**config.mk**
```make
export PLATFORM = asap7
export DESIGN_NAME = xbar_write_data_scheduler
export DESIGN_NICKNAME = d
export VERILOG_FILES = /design/src/rtl/xbar_pkg.sv /design/src/rtl/xbar_order_fifo.sv /design/src/rtl/xbar_write_data_scheduler.sv
export SDC_FILE = /design/constraint.sdc
export NUM_CORES = 1
export LEC_CHECK = 0
export ABC_CLOCK_PERIOD_IN_PS = 821
export BUFFER_PORTS_ARGS = -buffer_cell BUFx2_ASAP7_75t_R
export CAP_MARGIN = 0
export CORE_MARGIN = 1.2
export CORE_UTILIZATION = 30
export CORNER = WC
export CTS_CLUSTER_SIZE = 16
export DETAILED_ROUTE_END_ITERATION = 12
export PLACE_DENSITY = 0.49
export SLEW_MARGIN = 20
export SYNTH_ARGS = -nofsm -noshare
export SYNTH_HDL_FRONTEND = slang
export SYNTH_SLANG_ARGS = --single-unit
```
**constraint.sdc**
```tcl
# times in ps, capacitances in fF
create_clock -name ACLK -period 821 [get_ports ACLK]
set_input_delay 123.15 -clock ACLK [delete_from_list [all_inputs] [get_ports ACLK]]
set_output_delay 123.15 -clock ACLK [all_outputs]
set_load 1 [all_outputs]
```
**src/rtl/xbar_pkg.sv**
```systemverilog
// Shared crossbar types: default port geometry, the W-order record and the
// beat-sequencer state encoding used by the write-data scheduler.
package xbar_pkg;

  localparam int XBAR_MASTERS       = 2;
  localparam int XBAR_LEN_WIDTH     = 4;
  localparam int XBAR_PENDING_DEPTH = 8;

  // Master-index width; a single master would still need one bit of select.
  function automatic int mw_of(input int masters);
    return (masters > 1) ? $clog2(masters) : 1;
  endfunction

  localparam int XBAR_MW = mw_of(XBAR_MASTERS);

  typedef struct packed {
    logic [XBAR_MW-1:0]        master;
    logic [XBAR_LEN_WIDTH-1:0] len;
  } w_order_t;

  typedef enum logic {
    BEAT_IDLE  = 1'b0,
    BEAT_BURST = 1'b1
  } beat_state_e;

endpackage

```
**src/rtl/xbar_order_fifo.sv**
```systemverilog
// Circular buffer of W-order records with wrap-bit pointers; full and empty are
// decoded from registered pointers only, so a same-cycle pop never frees a slot.
module xbar_order_fifo #(
  parameter int WIDTH = 5,
  parameter int DEPTH = 8,
  localparam int AW   = $clog2(DEPTH)
) (
  input  logic             ACLK,
  input  logic             ARESETn,
  input  logic             push,
  input  logic [WIDTH-1:0] push_data,
  input  logic             pop,
  output logic [WIDTH-1:0] pop_data,
  output logic             full,
  output logic             empty,
  output logic [AW:0]      count
);

  logic [WIDTH-1:0] mem [DEPTH];
  logic [AW:0]      wr_ptr;
  logic [AW:0]      rd_ptr;
  logic             push_en;
  logic             pop_en;

  assign full     = (wr_ptr[AW] != rd_ptr[AW]) && (wr_ptr[AW-1:0] == rd_ptr[AW-1:0]);
  assign empty    = (wr_ptr == rd_ptr);
  assign push_en  = push & ~full;
  assign pop_en   = pop & ~empty;
  assign pop_data = mem[rd_ptr[AW-1:0]];

  always_ff @(posedge ACLK or negedge ARESETn) begin
    if (!ARESETn) begin
      wr_ptr <= '0;
      rd_ptr <= '0;
      count  <= '0;
    end else begin
      if (push_en) wr_ptr <= wr_ptr + (AW+1)'(1);
      if (pop_en)  rd_ptr <= rd_ptr + (AW+1)'(1);
      case ({push_en, pop_en})
        2'b10:   count <= count + (AW+1)'(1);
        2'b01:   count <= count - (AW+1)'(1);
        default: count <= count;
      endcase
    end
  end

  // Storage needs no reset: the head is only observed while the queue is non-empty.
  always_ff @(posedge ACLK) begin
    if (push_en) mem[wr_ptr[AW-1:0]] <= push_data;
  end

endmodule

```
**src/rtl/xbar_write_data_scheduler.sv**
```systemverilog
// W-channel sequencer for one slave port: queues {master, len} per forwarded AW
// and routes W beats from those masters strictly in AW order.
module xbar_write_data_scheduler
  import xbar_pkg::*;
#(
  parameter int  masters       = XBAR_MASTERS,
  parameter int  LEN_WIDTH     = XBAR_LEN_WIDTH,
  parameter int  pending_depth = XBAR_PENDING_DEPTH,
  localparam int MW            = mw_of(masters),
  localparam int CW            = $clog2(pending_depth) + 1
) (
  input  logic                 ACLK,
  input  logic                 ARESETn,
  input  logic                 aw_fire,
  input  logic [MW-1:0]        aw_src_master,
  input  logic [LEN_WIDTH-1:0] aw_len,
  output logic                 aw_block,
  output logic                 w_route_valid,
  output logic [MW-1:0]        w_src_master,
  input  logic                 w_fire,
  input  logic                 w_last,
  output logic [LEN_WIDTH-1:0] beat_cnt,
  output logic [CW-1:0]        outstanding,
  output logic                 last_err
);

  typedef struct packed {
    logic [MW-1:0]        master;
    logic [LEN_WIDTH-1:0] len;
  } order_t;

  order_t               push_rec;
  order_t               head_rec;
  logic                 full;
  logic                 empty;
  logic                 push_ok;
  logic                 w_accept;
  logic                 is_final;
  logic                 pop;
  logic                 err_set;
  logic [LEN_WIDTH-1:0] beat_cnt_d;
  beat_state_e          state_q;
  beat_state_e          state_d;

  assign push_rec = '{master: aw_src_master, len: aw_len};
  assign push_ok  = aw_fire & ~full;

  xbar_order_fifo #(
    .WIDTH ($bits(order_t)),
    .DEPTH (pending_depth)
  ) u_order_fifo (
    .ACLK      (ACLK),
    .ARESETn   (ARESETn),
    .push      (aw_fire),
    .push_data (push_rec),
    .pop       (pop),
    .pop_data  (head_rec),
    .full      (full),
    .empty     (empty),
    .count     (outstanding)
  );

  always_ff @(posedge ACLK or negedge ARESETn) begin
    if (!ARESETn) begin
      state_q  <= BEAT_IDLE;
      beat_cnt <= '0;
      last_err <= 1'b0;
    end else begin
      state_q  <= state_d;
      beat_cnt <= beat_cnt_d;
      if (err_set) last_err <= 1'b1;
    end
  end

  // BURST is held exactly while records are queued; a simultaneous push keeps it alive.
  always_comb begin
    state_d = state_q;
    case (state_q)
      BEAT_IDLE:  if (push_ok) state_d = BEAT_BURST;
      BEAT_BURST: if (pop && (outstanding == CW'(1)) && !push_ok) state_d = BEAT_IDLE;
      default:    state_d = BEAT_IDLE;
    endcase
  end

  // Burst length decides the pop; WLAST is only audited against it.
  always_comb begin
    w_route_valid = ~empty;
    w_src_master  = empty ? '0 : head_rec.master;
    aw_block      = full;
    w_accept      = w_fire & ~empty;
    is_final      = (beat_cnt == head_rec.len);
    pop           = w_accept & is_final;
    err_set       = w_accept & (w_last != is_final);
    beat_cnt_d    = beat_cnt;
    if (w_accept) beat_cnt_d = is_final ? '0 : beat_cnt + LEN_WIDTH'(1);
  end

endmodule

```
==> impl_results.md, run 1 <==
* Run status: complete, no violations
* Startpoint types: flip-flop
* M3 WL at 386 µm
* Worst Tran Pin Value at 176 ps
* Post-synthesis adder-cell area fraction at less than 1%
* Lkg Pwr at 479 nW
* Hold WC Path Type: input port to asynchronous set/reset pin
* P_sw at 142 µW
* Max transition margin at 45.1%
* Clock share of power at 13.8%
* Die X at 14.4 µm
* Final setup vio count at 0
* Cells after Synth at 311
* Xor-xnor portion of the synthesized cell area at 6.34%
* Crit Path Class: flip-flop to flip-flop
* PnR Total Power at 395 µW
* First-pass GRT wire length at 1.27 mm
* Logic pwr share at a little under half
* Post-synth top area cell: DFFHQNx1
* Yosys warns at 1
* Max-cap violations at 0
* Top routing layer used: M5
* Largest family of logic cells by synthesized area: simple AND/OR/NAND/NOR gates
* 1st-iter DRT viols at 77
* Multi-input logic area at 22.4 µm²
* Pint at 253 µW
* Setup TNS at 0 ps
* I/O Buffers at 21
* Fill count at 669
* Sw Ratio at 35.9%
* Fin Hold WS at around 43 ps
* Initial DRT Pass Iterations at 2
* Min Clock Period, post-route at 688 ps
* Clock Latency Late Sink at ~90 ps
* Number of routed nets with antenna violations at 0
* M2 wire length at 370 µm
* Worst path slowest cell: DFFASRHQNx1
* Register Area at 18.1 µm²
* Final Core Density at 34.1%
* Starting Density at ~30%
* Fmax achieved at 1.45 GHz
* Post-synthesis simple-gate area fraction at 27.3%
* Yosys top cell area share at 26.8%
* CTS Hold Bufs at 0
* Period utilization at 83.8%
* Sequential fraction of the synthesis area at 41.7%
* Compound-Gate Fraction of Synth Area at approximately 17%
* CTS tree: done
* Slowest stage delay, CP at ~160 ps
* CP arrival at 750 ps
* Chip height at about 14 µm
* Req. time, crit path at 882 ps
* CP Capture Type: flip-flop
* Vias in the first global route at 2,434
* Routed wl M4 at 35 µm
* # H-tree levels at 3
* Total number of vias at between 2,000 and 3,000
* Yosys cell types at 38
* PwrDens at between 8000 and 9000 nW/µm²
* CTS Buf Count at 9
* Synth top area cells: DFFHQNx1 27%, NAND2x1 15%, DFFASRHQNx1 15%, OA21x2 9.4%, XNOR2x2 4.1%
* PostCTS Resize Cnt at 0
* Flop pwr share at 38.3%
* Post-CTS setup buffer count at 0
* Die area at 208 µm²
* Final Wtd Congestion at 0.545
* WL per Instance at 1.87 µm
* Crit path cell chain: BUFx6f > OR2x2 > OAI22x1 > OR3x1 > AND4x1 > AND3x4 > FAx1 > INVx1 > OR3x1 > AND4x1
* Final nets at 358
* RSZ-0062 raised after global routing: no
* Avg Cell Area, Syn at approximately 0.14 µm²
* Largest net degree at the start of global routing at 19
* Post-detail-place hpwl at ~590 µm
* Area grow syn2layout at 11.9%
* Peak fanout along the critical path at 18
* Post-Route WL at 824 µm
* Post-DP Area at 46.8 µm²
* Longest Clk Path Bufs at 2
* Root buf cell: BUFx4
* CTS clk-pin slew, worst paths at between 30 and 40 ps
* Share of layout cells above drive strength 1 at 37.5%
* Maximum vdd ir drop at 1370 µV
* GRT Total Usage at 5.01%
* Netlist Area Pre-Place at 43.4 µm²
* Total global routing overflow at 0
* Core Region at 142 µm²
* Rows at 44
* Fin. Hold Viols at 0
* DRC viols at 0
* Flops & latches, synth at 57
* Max Slew Vio Count at 0
* Max Clock Skew at just under 6 ps
* Number of diodes at 0
* Vias/cell at 6.24
* Final Cell Area at 48.6 µm²
* IO Count at 22
* Clock sink count at 57
[path summary, 6_finish.rpt]
check,start,end,slack [ps],cells after the start
hold reg to reg,u_order_fifo.count[3],u_order_fifo.count[3],88,1
hold / removal,ARESETn,beat_cnt[2],43,1
min in group ACLK,aw_src_master,u_order_fifo.mem[7][4],83,2
max in group asynchronous,ARESETn,u_order_fifo.count[2],743,1
setup / recovery,u_order_fifo.rd_ptr[0],u_order_fifo.count[1],133,10
setup reg to reg,u_order_fifo.rd_ptr[0],u_order_fifo.count[1],133,10
[critical path: cells and delay by family, from the launching register on]
kind	cells	cell delay [ps]
adder cells (fa/ha/maj)	1	98
buffers and inverters	2	95
AO/OA/AOI/OAI	1	32
flip-flops	1	161
AND/OR/NAND/NOR	6	268
[metal layers]
layer	vias up	GRT usage (%)
M1	1082	-
M2	1541	11.5
M3	89	9.27
M4	32	1.47
M5	0	2.35
M6	0	0
M7	-	0
[kinds of logic (layout without fill, tap and decap cells)]
| family | Yosys count | count (layout) |
|---|---|---|
| simple gates | 128 | 128 |
| compound gates | 69 | 69 |
| flops | 57 | 57 |
| buf+inv | 38 | 63 |
| xor+xnor | 17 | 17 |
| fa+ha+maj | 1 | 1 |
| other cells | 1 | 17 |
[synthesized netlist by cell type, drive strengths merged]
library cell  number
DFFHQN            40
INV               22
AND3               6
OR2                3
TIEHI              1
NAND2             77
NOR2               2
BUF               16
AO221              1
DFFASRHQN         17
OR4                3
FA                 1
AO33               6
OAI21              7
AO22               1
NAND3              2
AND4               3
OAI22              2
XNOR2             13
OA211              4
XOR2               4
AO21               7
AND2              14
OA21              40
AO32               1
OR3               18
[power groups by stage]
| stage | logic (mW) | clock network [mW] | registers (mW) |
|---|---|---|---|
| finish | 0.189 | 0.0544 | 0.151 |
| global route | 0.199 | 0.0580 | 0.154 |
| CTS | 0.191 | 0.0554 | 0.152 |
| detailed placement | 0.190 | 0 | 0.154 |
| global placement | 0.190 | 0 | 0.154 |
| floorplan | 0.180 | 0 | 0.145 |
[stage by stage]
stage,worst slack [ps],cells
2_1_floorplan,210,327
3_3_place_gp,141,424
3_5_place_dp,133,424
4_1_cts,130,440
5_1_grt,100,440
6_report,133,440
[cells in the final DEF, fill, tap and decap left out, types with 2 or more instances in the layout]
cell         count
NAND2x1         74
OA21x2          40
DFFHQNx1        40
BUFx2           27
INVx1           20
OR3x1           18
DFFASRHQNx1     17
TIEHIx1         17
AND2x2          14
XNOR2x2         11
BUFx4            9
OAI21x1          7
AO21x1           7
AO33x2           6
XOR2x2           4
OA211x2          4
AND3x1           4
NAND2x2          3
OR2x2            3
OR4x1            3
NOR2x1           2
OAI22x1          2
AND4x1           2
XNOR2x1          2
INVx3            2
[layout make-up]
type | instances | share of cell area (%)
multi-input combinational | 215 | 46.0
sequential | 57 | 37.3
tap | 88 | 5.28
timing repair buffer | 25 | 3.90
clock buffer | 14 | 3.48
inverter | 22 | 2.22
tie | 17 | 1.53
clock inverter | 2 | 0.300
[registers in the layout (all words and copies together) (netlist names)]
signal               flops
last_err                 1
u_order_fifo.mem        40
beat_cnt                 4
u_order_fifo.count       4
u_order_fifo.wr_ptr      4
u_order_fifo.rd_ptr      4
Note: power is estimated with default switching activity, not from simulation.
==> run 2, diff against run 1 <==
Settings changed: ABC_CLOCK_PERIOD_IN_PS 821 to 590, PLACE_DENSITY 0.49 to 0.51.
Clock period 821 ps to 590 ps, I/O delays scaled along.
==> run 2 against run 1 <==
  * Setup slack worse by 130 ps
  * Largest power group unchanged
  * Critical path depth up 2
  * Largest cell class unchanged
  * Final area up 4.9%
==> impl_results.md, run 2 (same netlist as run 1, synthesis figures left out) <==
* Run status: complete, no violations
* Fin Hold WS at 6.62 ps (-36.0 ps)
* CTS tree: done
* Number of diodes at 0 (unchanged)
* GRT Total Usage at 5.11% (+0.10 points)
* Vias in the first global route at 2,682 (+10%)
* DRC viols at 0 (unchanged)
* Max-cap violations at 0 (unchanged)
* CTS Buf Count at 9 (unchanged)
* Clock Latency Late Sink at 91 ps (about the same)
* WL per Instance at 1.77 µm (-5.6%)
* IO Count at 22 (unchanged)
* Total global routing overflow at 0 (unchanged)
* Logic pwr share at 53.3% (+5.4 points)
* Fin. Hold Viols at 0 (unchanged)
* Fmax achieved at 1.70 GHz (+17%)
* Startpoint types: flip-flop
* M3 WL at 391 µm (+1.3%)
* I/O Buffers at 21 (unchanged)
* Share of layout cells above drive strength 1 at 42.5% (+5.0 points)
* FF-to-FF Start: u_order_fifo.rd_ptr[0]
* Pint at 369 µW (+46%)
* Post-DP Area at 48.8 µm² (+4.4%)
* Peak fanout along the critical path at 13 (-5)
* # H-tree levels at 3 (unchanged)
* Rows at 44 (unchanged)
* Final setup margin at 0.297 ps (-132 ps)
* Final Cell Area at 51.0 µm² (+4.9%)
* Starting Density at 30.5% (unchanged)
* Flop pwr share at 35.0% (-3.3 points)
* Chip height at 14.4 µm (unchanged)
* PwrDens at 11,300 nW/µm² (+38%)
* Min Clock Period, post-route at 590 ps (-98.7 ps)
* Longest Clk Path Bufs at 2 (unchanged)
* Final setup vio count at 0 (unchanged)
* Lkg Pwr at 521 nW (+8.7%)
* Crit Path Class: flip-flop to flip-flop
* Routed wl M4 at 47 µm (+34%)
* Worst Reg-to-Reg Cells at 12 (+2)
* Clock sink count at 57 (unchanged)
* Max Clock Skew at 6.64 ps (+0.680 ps)
* Die X at 14.4 µm (unchanged)
* P_sw at 204 µW (+44%)
* Largest net degree at the start of global routing at 18 (-1)
* M2 wire length at 358 µm (-3.2%)
* RR Endpoint: u_order_fifo.count[1]
* CP arrival at 652 ps (-98 ps)
* Worst Tran Pin Value at 165 ps (-10.4 ps)
* Number of routed nets with antenna violations at 0 (unchanged)
* Sw Ratio at 35.6% (-0.37 points)
* Vias/cell at 6.15 (-1.4%)
* Setup TNS at 0 ps (unchanged)
* Max Slew Vio Count at 0 (unchanged)
* Area grow syn2layout at 17.3%
* Post-Route WL at 826 µm (+0.24%)
* Post-Place Worst Slack at -8.88 ps (-142 ps)
* Most frequent cells in the layout: 74 x NAND2x1, 44 x BUFx2, 40 x OA21x2, 40 x DFFHQNx1, 19 x INVx1
* CTS Hold Bufs at 0 (unchanged)
* CP Capture Type: flip-flop
* Maximum vdd ir drop at 1820 µV (+33%)
* RSZ-0062 raised after global routing: yes
* Post-detail-place hpwl at 606 µm (+3.0%)
* Clock share of power at 11.7% (-2.1 points)
* Die area at 208 µm² (unchanged)
* Total number of vias at 2,872 (+4.7%)
* Hold WC Path Type: input port to asynchronous set/reset pin
* Req. time, crit path at 652 ps (-230 ps)
* Core Region at 142 µm² (unchanged)
* Leading cell type in the layout, fill and taps excluded: NAND2x1
* Period utilization at 99.9% (+16 points)
* Max transition margin at 48.3% (+3.2 points)
* Final nets at 385 (+7.5%)
* Final Wtd Congestion at 0.520 (-4.5%)
* Non-Filler Instances at 467 (+6.1%)
* Max reg flops at 40 (unchanged)
* CTS clk-pin slew, worst paths at 32 ps (about the same)
* Post-Place Cells at 446 (+5.2%)
* Initial DRT Pass Iterations at 4 (+2)
* First-pass GRT wire length at 1.33 mm (+4.5%)
* Root buf cell: BUFx4
* 1st-iter DRT viols at 51 (-34%)
* R2R setup slack at 0.3 ps (-132 ps)
-- run 2: cell count changes in the layout (fill, tap and decap cells not counted), sizes merged --
cell,delta
BUF,+27
-- run 2: layer usage --
layer	part of all wire (%)	global-route usage, %
M2	43	11.5
M5	3.5	2.37
M4	5.7	1.52
M3	47	9.65
M6	0	0
M7	0	0
-- run 2: layout make-up --
cell class,instances,area [µm²]
tap,88,2.57
inverter,22,1.09
tie,17,0.744
clock buffer,14,1.46
fill,694,91.4
clock inverter,2,0.146
timing repair buffer,52,4.36
multi-input combinational,215,22.5
sequential,57,18.1
-- run 2: critical path, cell delays in order (launching register included) --
cell         delay, ps
DFFASRHQNx1         95
BUFx6f              44
INVx8               24
NAND2x1             16
AO33x2              66
OR3x1               47
AND4x2              33
AND3x4              43
FAx1                75
BUFx3               41
INVx2               10
OR3x1               21
AND4x1              41
-- run 2: how the worst max path moves through the flow --
stage,start,endpoint,slack (ps),cells past startpoint
3_3_place_gp,u_order_fifo.rd_ptr[1],u_order_fifo.count[1],-7,12
4_1_cts,u_order_fifo.rd_ptr[1],u_order_fifo.count[1],-10,12
2_1_floorplan,u_order_fifo.rd_ptr[0],u_order_fifo.count[1],-19,12
5_1_grt,u_order_fifo.rd_ptr[0],u_order_fifo.count[1],-25,12
3_5_place_dp,u_order_fifo.rd_ptr[1],u_order_fifo.count[1],-9,12
6_report,u_order_fifo.rd_ptr[0],u_order_fifo.count[1],0.3,12
-- run 2: through the flow --
stage          utilization [%]  power [mW]
3_5_place_dp              34.3       0.504
6_report                  35.8       0.574
5_1_grt                   35.8       0.598
4_1_cts                   35.6       0.574
3_3_place_gp              34.3       0.504
2_1_floorplan                -       0.453
-- run 2: power groups by stage --
stage	Clock [mW]	Sequential [mW]	Combinational [mW]
6_report	0.0671	0.201	0.306
5_1_grt	0.0712	0.204	0.323
4_1_cts	0.0685	0.201	0.304
3_5_place_dp	0	0.204	0.300
3_3_place_gp	0	0.205	0.299
2_1_floorplan	0	0.201	0.251
-- run 2: repair_timing --
action                                  in CTS  in global routing
setup buffers                                1                  4
resized for setup                            4                  1
endpoints found under the setup margin       1                  3
pin swaps                                    4                  2
endpoints found under the hold margin        0                  0
==> run 3, diff against run 2 <==
Settings changed: ABC_CLOCK_PERIOD_IN_PS 590 to 610, PLACE_DENSITY 0.51 to 0.49.
Clock period 590 ps to 610 ps, I/O delays scaled along.
==> run 3 against run 2 <==
  * Via count shrank 2.1%
  * Clock power increased by 2%
  * Hold slack improved by 4.7 ps
  * Final area decreased by 1.5%
  * Power fell by 4.4%
  * Final cell count fell by 1.3%
  * Global-route usage hardly changed
  * Setup slack better by 17 ps
  * Critical path depth is the same
  * Clock skew decreased by 0.70 ps
  * Largest power group unchanged
==> impl_results.md, run 3 (same netlist as run 1, synthesis figures left out) <==
* Req. time, crit path at 674 ps (+22 ps)
* PnR Total Power at 548 µW (-4.4%)
* CP Capture Type: flip-flop
* First-pass GRT wire length at 1.31 mm (-1.5%)
* WL per Instance at 1.77 µm (+0.32%)
* Final setup vio count at 0 (unchanged)
* Register Area at 18.1 µm² (unchanged)
* Maximum vdd ir drop at 1990 µV (+9.6%)
* Pint at 354 µW (-4.1%)
* Rows at 44 (unchanged)
* Routed wl M4 at 41 µm (-13%)
* Hold WC Path Type: input port to asynchronous set/reset pin
* Run status: complete, no violations
* Max reg flops at 40 (unchanged)
* Post-detail-place hpwl at 618 µm (+1.9%)
* GRT Total Usage at 5.06% (-0.049 points)
* M3 WL at 410 µm (+4.9%)
* Flop pwr share at 35.3% (+0.3 points)
* CTS clk-pin slew, worst paths at 30 ps (-2 ps)
* IO Count at 22 (unchanged)
* Vias in the first global route at 2,611 (-2.6%)
* Chip height at 14.4 µm (unchanged)
* Worst Tran Pin Value at 157 ps (-8.11 ps)
* Largest net degree at the start of global routing at 18 (unchanged)
* Total global routing overflow at 0 (unchanged)
* Number of routed nets with antenna violations at 0 (unchanged)
* Period utilization at 97.1% (-2.9 points)
* Starting Density at 30.5% (unchanged)
* Final nets at 379 (-1.6%)
* Max Clock Skew at 5.94 ps (-0.697 ps)
* Leading cell type in the layout, fill and taps excluded: NAND2x1
* Max-cap violations at 0 (unchanged)
* Clock share of power at 12.5% (+0.8 points)
* FF-to-FF Start: u_order_fifo.rd_ptr[1]
* Peak fanout along the critical path at 4 (-9)
* Logic pwr share at 52.2% (-1.1 points)
* P_sw at 194 µW (-5.0%)
* Crit Path Class: flip-flop to flip-flop
* 1st-iter DRT viols at 63 (+24%)
* Post-Route WL at 818 µm (-0.97%)
* DRC viols at 0 (unchanged)
* Fmax achieved at 1.69 GHz (-0.43%)
* CTS tree: done
* Fill count at 703 (+1.3%)
* M2 wire length at 338 µm (-5.6%)
* Root buf cell: BUFx4
* # H-tree levels at 3 (unchanged)
* Multi-input logic area at 22.4 µm² (-0.45%)
* R2R setup slack at 18 ps (+17 ps)
* Vias/cell at 6.10 (-0.78%)
* Final Wtd Congestion at 0.517 (-0.73%)
* RR Endpoint: u_order_fifo.count[1]
* CP arrival at 656 ps (+5 ps)
* Most frequent cells in the layout: 74 x NAND2x1, 40 x OA21x2, 40 x DFFHQNx1, 38 x BUFx2, 19 x INVx1
* Lkg Pwr at 504 nW (-3.2%)
* Clock Latency Late Sink at 90 ps (about the same)
* Max Slew Vio Count at 0 (unchanged)
* Fin. Hold Viols at 0 (unchanged)
* Initial DRT Pass Iterations at 4 (unchanged)
* Total number of vias at 2,813 (-2.1%)
* Min Clock Period, post-route at 592 ps (+2.54 ps)
* Area grow syn2layout at 15.6%
* Clock sink count at 57 (unchanged)
* Max transition margin at 50.8% (+2.5 points)
* Die area at 208 µm² (unchanged)
* Setup TNS at 0 ps (unchanged)
* PwrDens at 10,900 nW/µm² (-3.0%)
* RSZ-0062 raised after global routing: yes
* CTS Hold Bufs at 0 (unchanged)
* CTS Buf Count at 9 (unchanged)
* I/O Buffers at 21 (unchanged)
* Final Core Density at 35.3% (-0.52 points)
* Number of diodes at 0 (unchanged)
* Core Region at 142 µm² (unchanged)
* Share of layout cells above drive strength 1 at 41.6% (-0.93 points)
* Die X at 14.4 µm (unchanged)
* Worst Reg-to-Reg Cells at 12 (unchanged)
* Startpoint types: flip-flop
* Sw Ratio at 35.4% (-0.21 points)
* Longest Clk Path Bufs at 2 (unchanged)
-- run 3: cell count changes in the layout (fill, tap and decap cells not counted), sizes merged --
cell	before	now
INV	24	23
BUF	66	61
-- run 3: worst max-delay path by stage --
stage | startpoint | end | slack [ps] | cells after the start
2_1_floorplan | u_order_fifo.rd_ptr[0] | u_order_fifo.count[1] | 0.05 | 12
3_3_place_gp | u_order_fifo.rd_ptr[1] | u_order_fifo.count[1] | -5 | 12
3_5_place_dp | u_order_fifo.rd_ptr[1] | u_order_fifo.count[1] | -7 | 12
4_1_cts | u_order_fifo.rd_ptr[1] | u_order_fifo.count[1] | 3 | 11
5_1_grt | u_order_fifo.rd_ptr[1] | u_order_fifo.count[1] | -1 | 12
6_report | u_order_fifo.rd_ptr[1] | u_order_fifo.count[1] | 18 | 12
-- run 3: worst max-delay path: stages (launching register included) --
cell,delay (ps)
DFFASRHQNx1,113
BUFx3,47
XNOR2x2,44
AND3x2,53
NAND2x2,17
AND2x2,30
AND2x2,32
AND3x4,44
FAx1,73
BUFx3,40
INVx2,10
OR3x1,20
AND4x1,41
-- run 3: layer usage --
| metal | share of wire, % | up-vias | GRT usage (%) |
|---|---|---|---|
| M1 | - | 1124 | - |
| M2 | 41 | 1550 | 10.8 |
| M3 | 50 | 104 | 9.91 |
| M4 | 5.0 | 35 | 2.09 |
| M5 | 3.5 | 0 | 1.98 |
| M6 | 0 | 0 | 0 |
| M7 | 0 | - | 0 |
-- run 3: final cells by class --
class | count | share of cell area [%]
multi-input combinational | 215 | 44.6
sequential | 57 | 36.1
timing repair buffer | 46 | 7.17
tap | 88 | 5.11
clock buffer | 15 | 3.28
inverter | 22 | 2.18
tie | 17 | 1.48
clock inverter | 1 | 0.145
-- run 3: power by group through the flow --
stage	clock [mW]	sequential [mW]	combinational (mW)
2_1_floorplan	0	0.195	0.243
3_3_place_gp	0	0.198	0.277
3_5_place_dp	0	0.197	0.278
4_1_cts	0.0697	0.194	0.281
5_1_grt	0.0730	0.197	0.302
6_report	0.0683	0.194	0.286
-- run 3: metrics by stage --
| step | instances | hold slack (ps) | setup slack [ps] | cell area (µm²) |
|---|---|---|---|---|
| 2_1_floorplan | 327 | 63.3 | 0.0464 | 44.1 |
| 3_3_place_gp | 439 | 85.7 | -4.74 | 48.0 |
| 3_5_place_dp | 439 | 87.8 | -6.82 | 48.0 |
| 4_1_cts | 455 | 10.3 | 2.80 | 49.8 |
| 5_1_grt | 461 | 6.03 | -1.46 | 50.2 |
| 6_report | 461 | 11.3 | 17.8 | 50.2 |
-- run 3: what timing repair did --
action                     4_1_cts  5_1_grt
gates resized for setup          4        2
gates cloned                     0        0
setup buffers                    0        6
setup endpoints to repair        1        1
pin swaps                        0        6
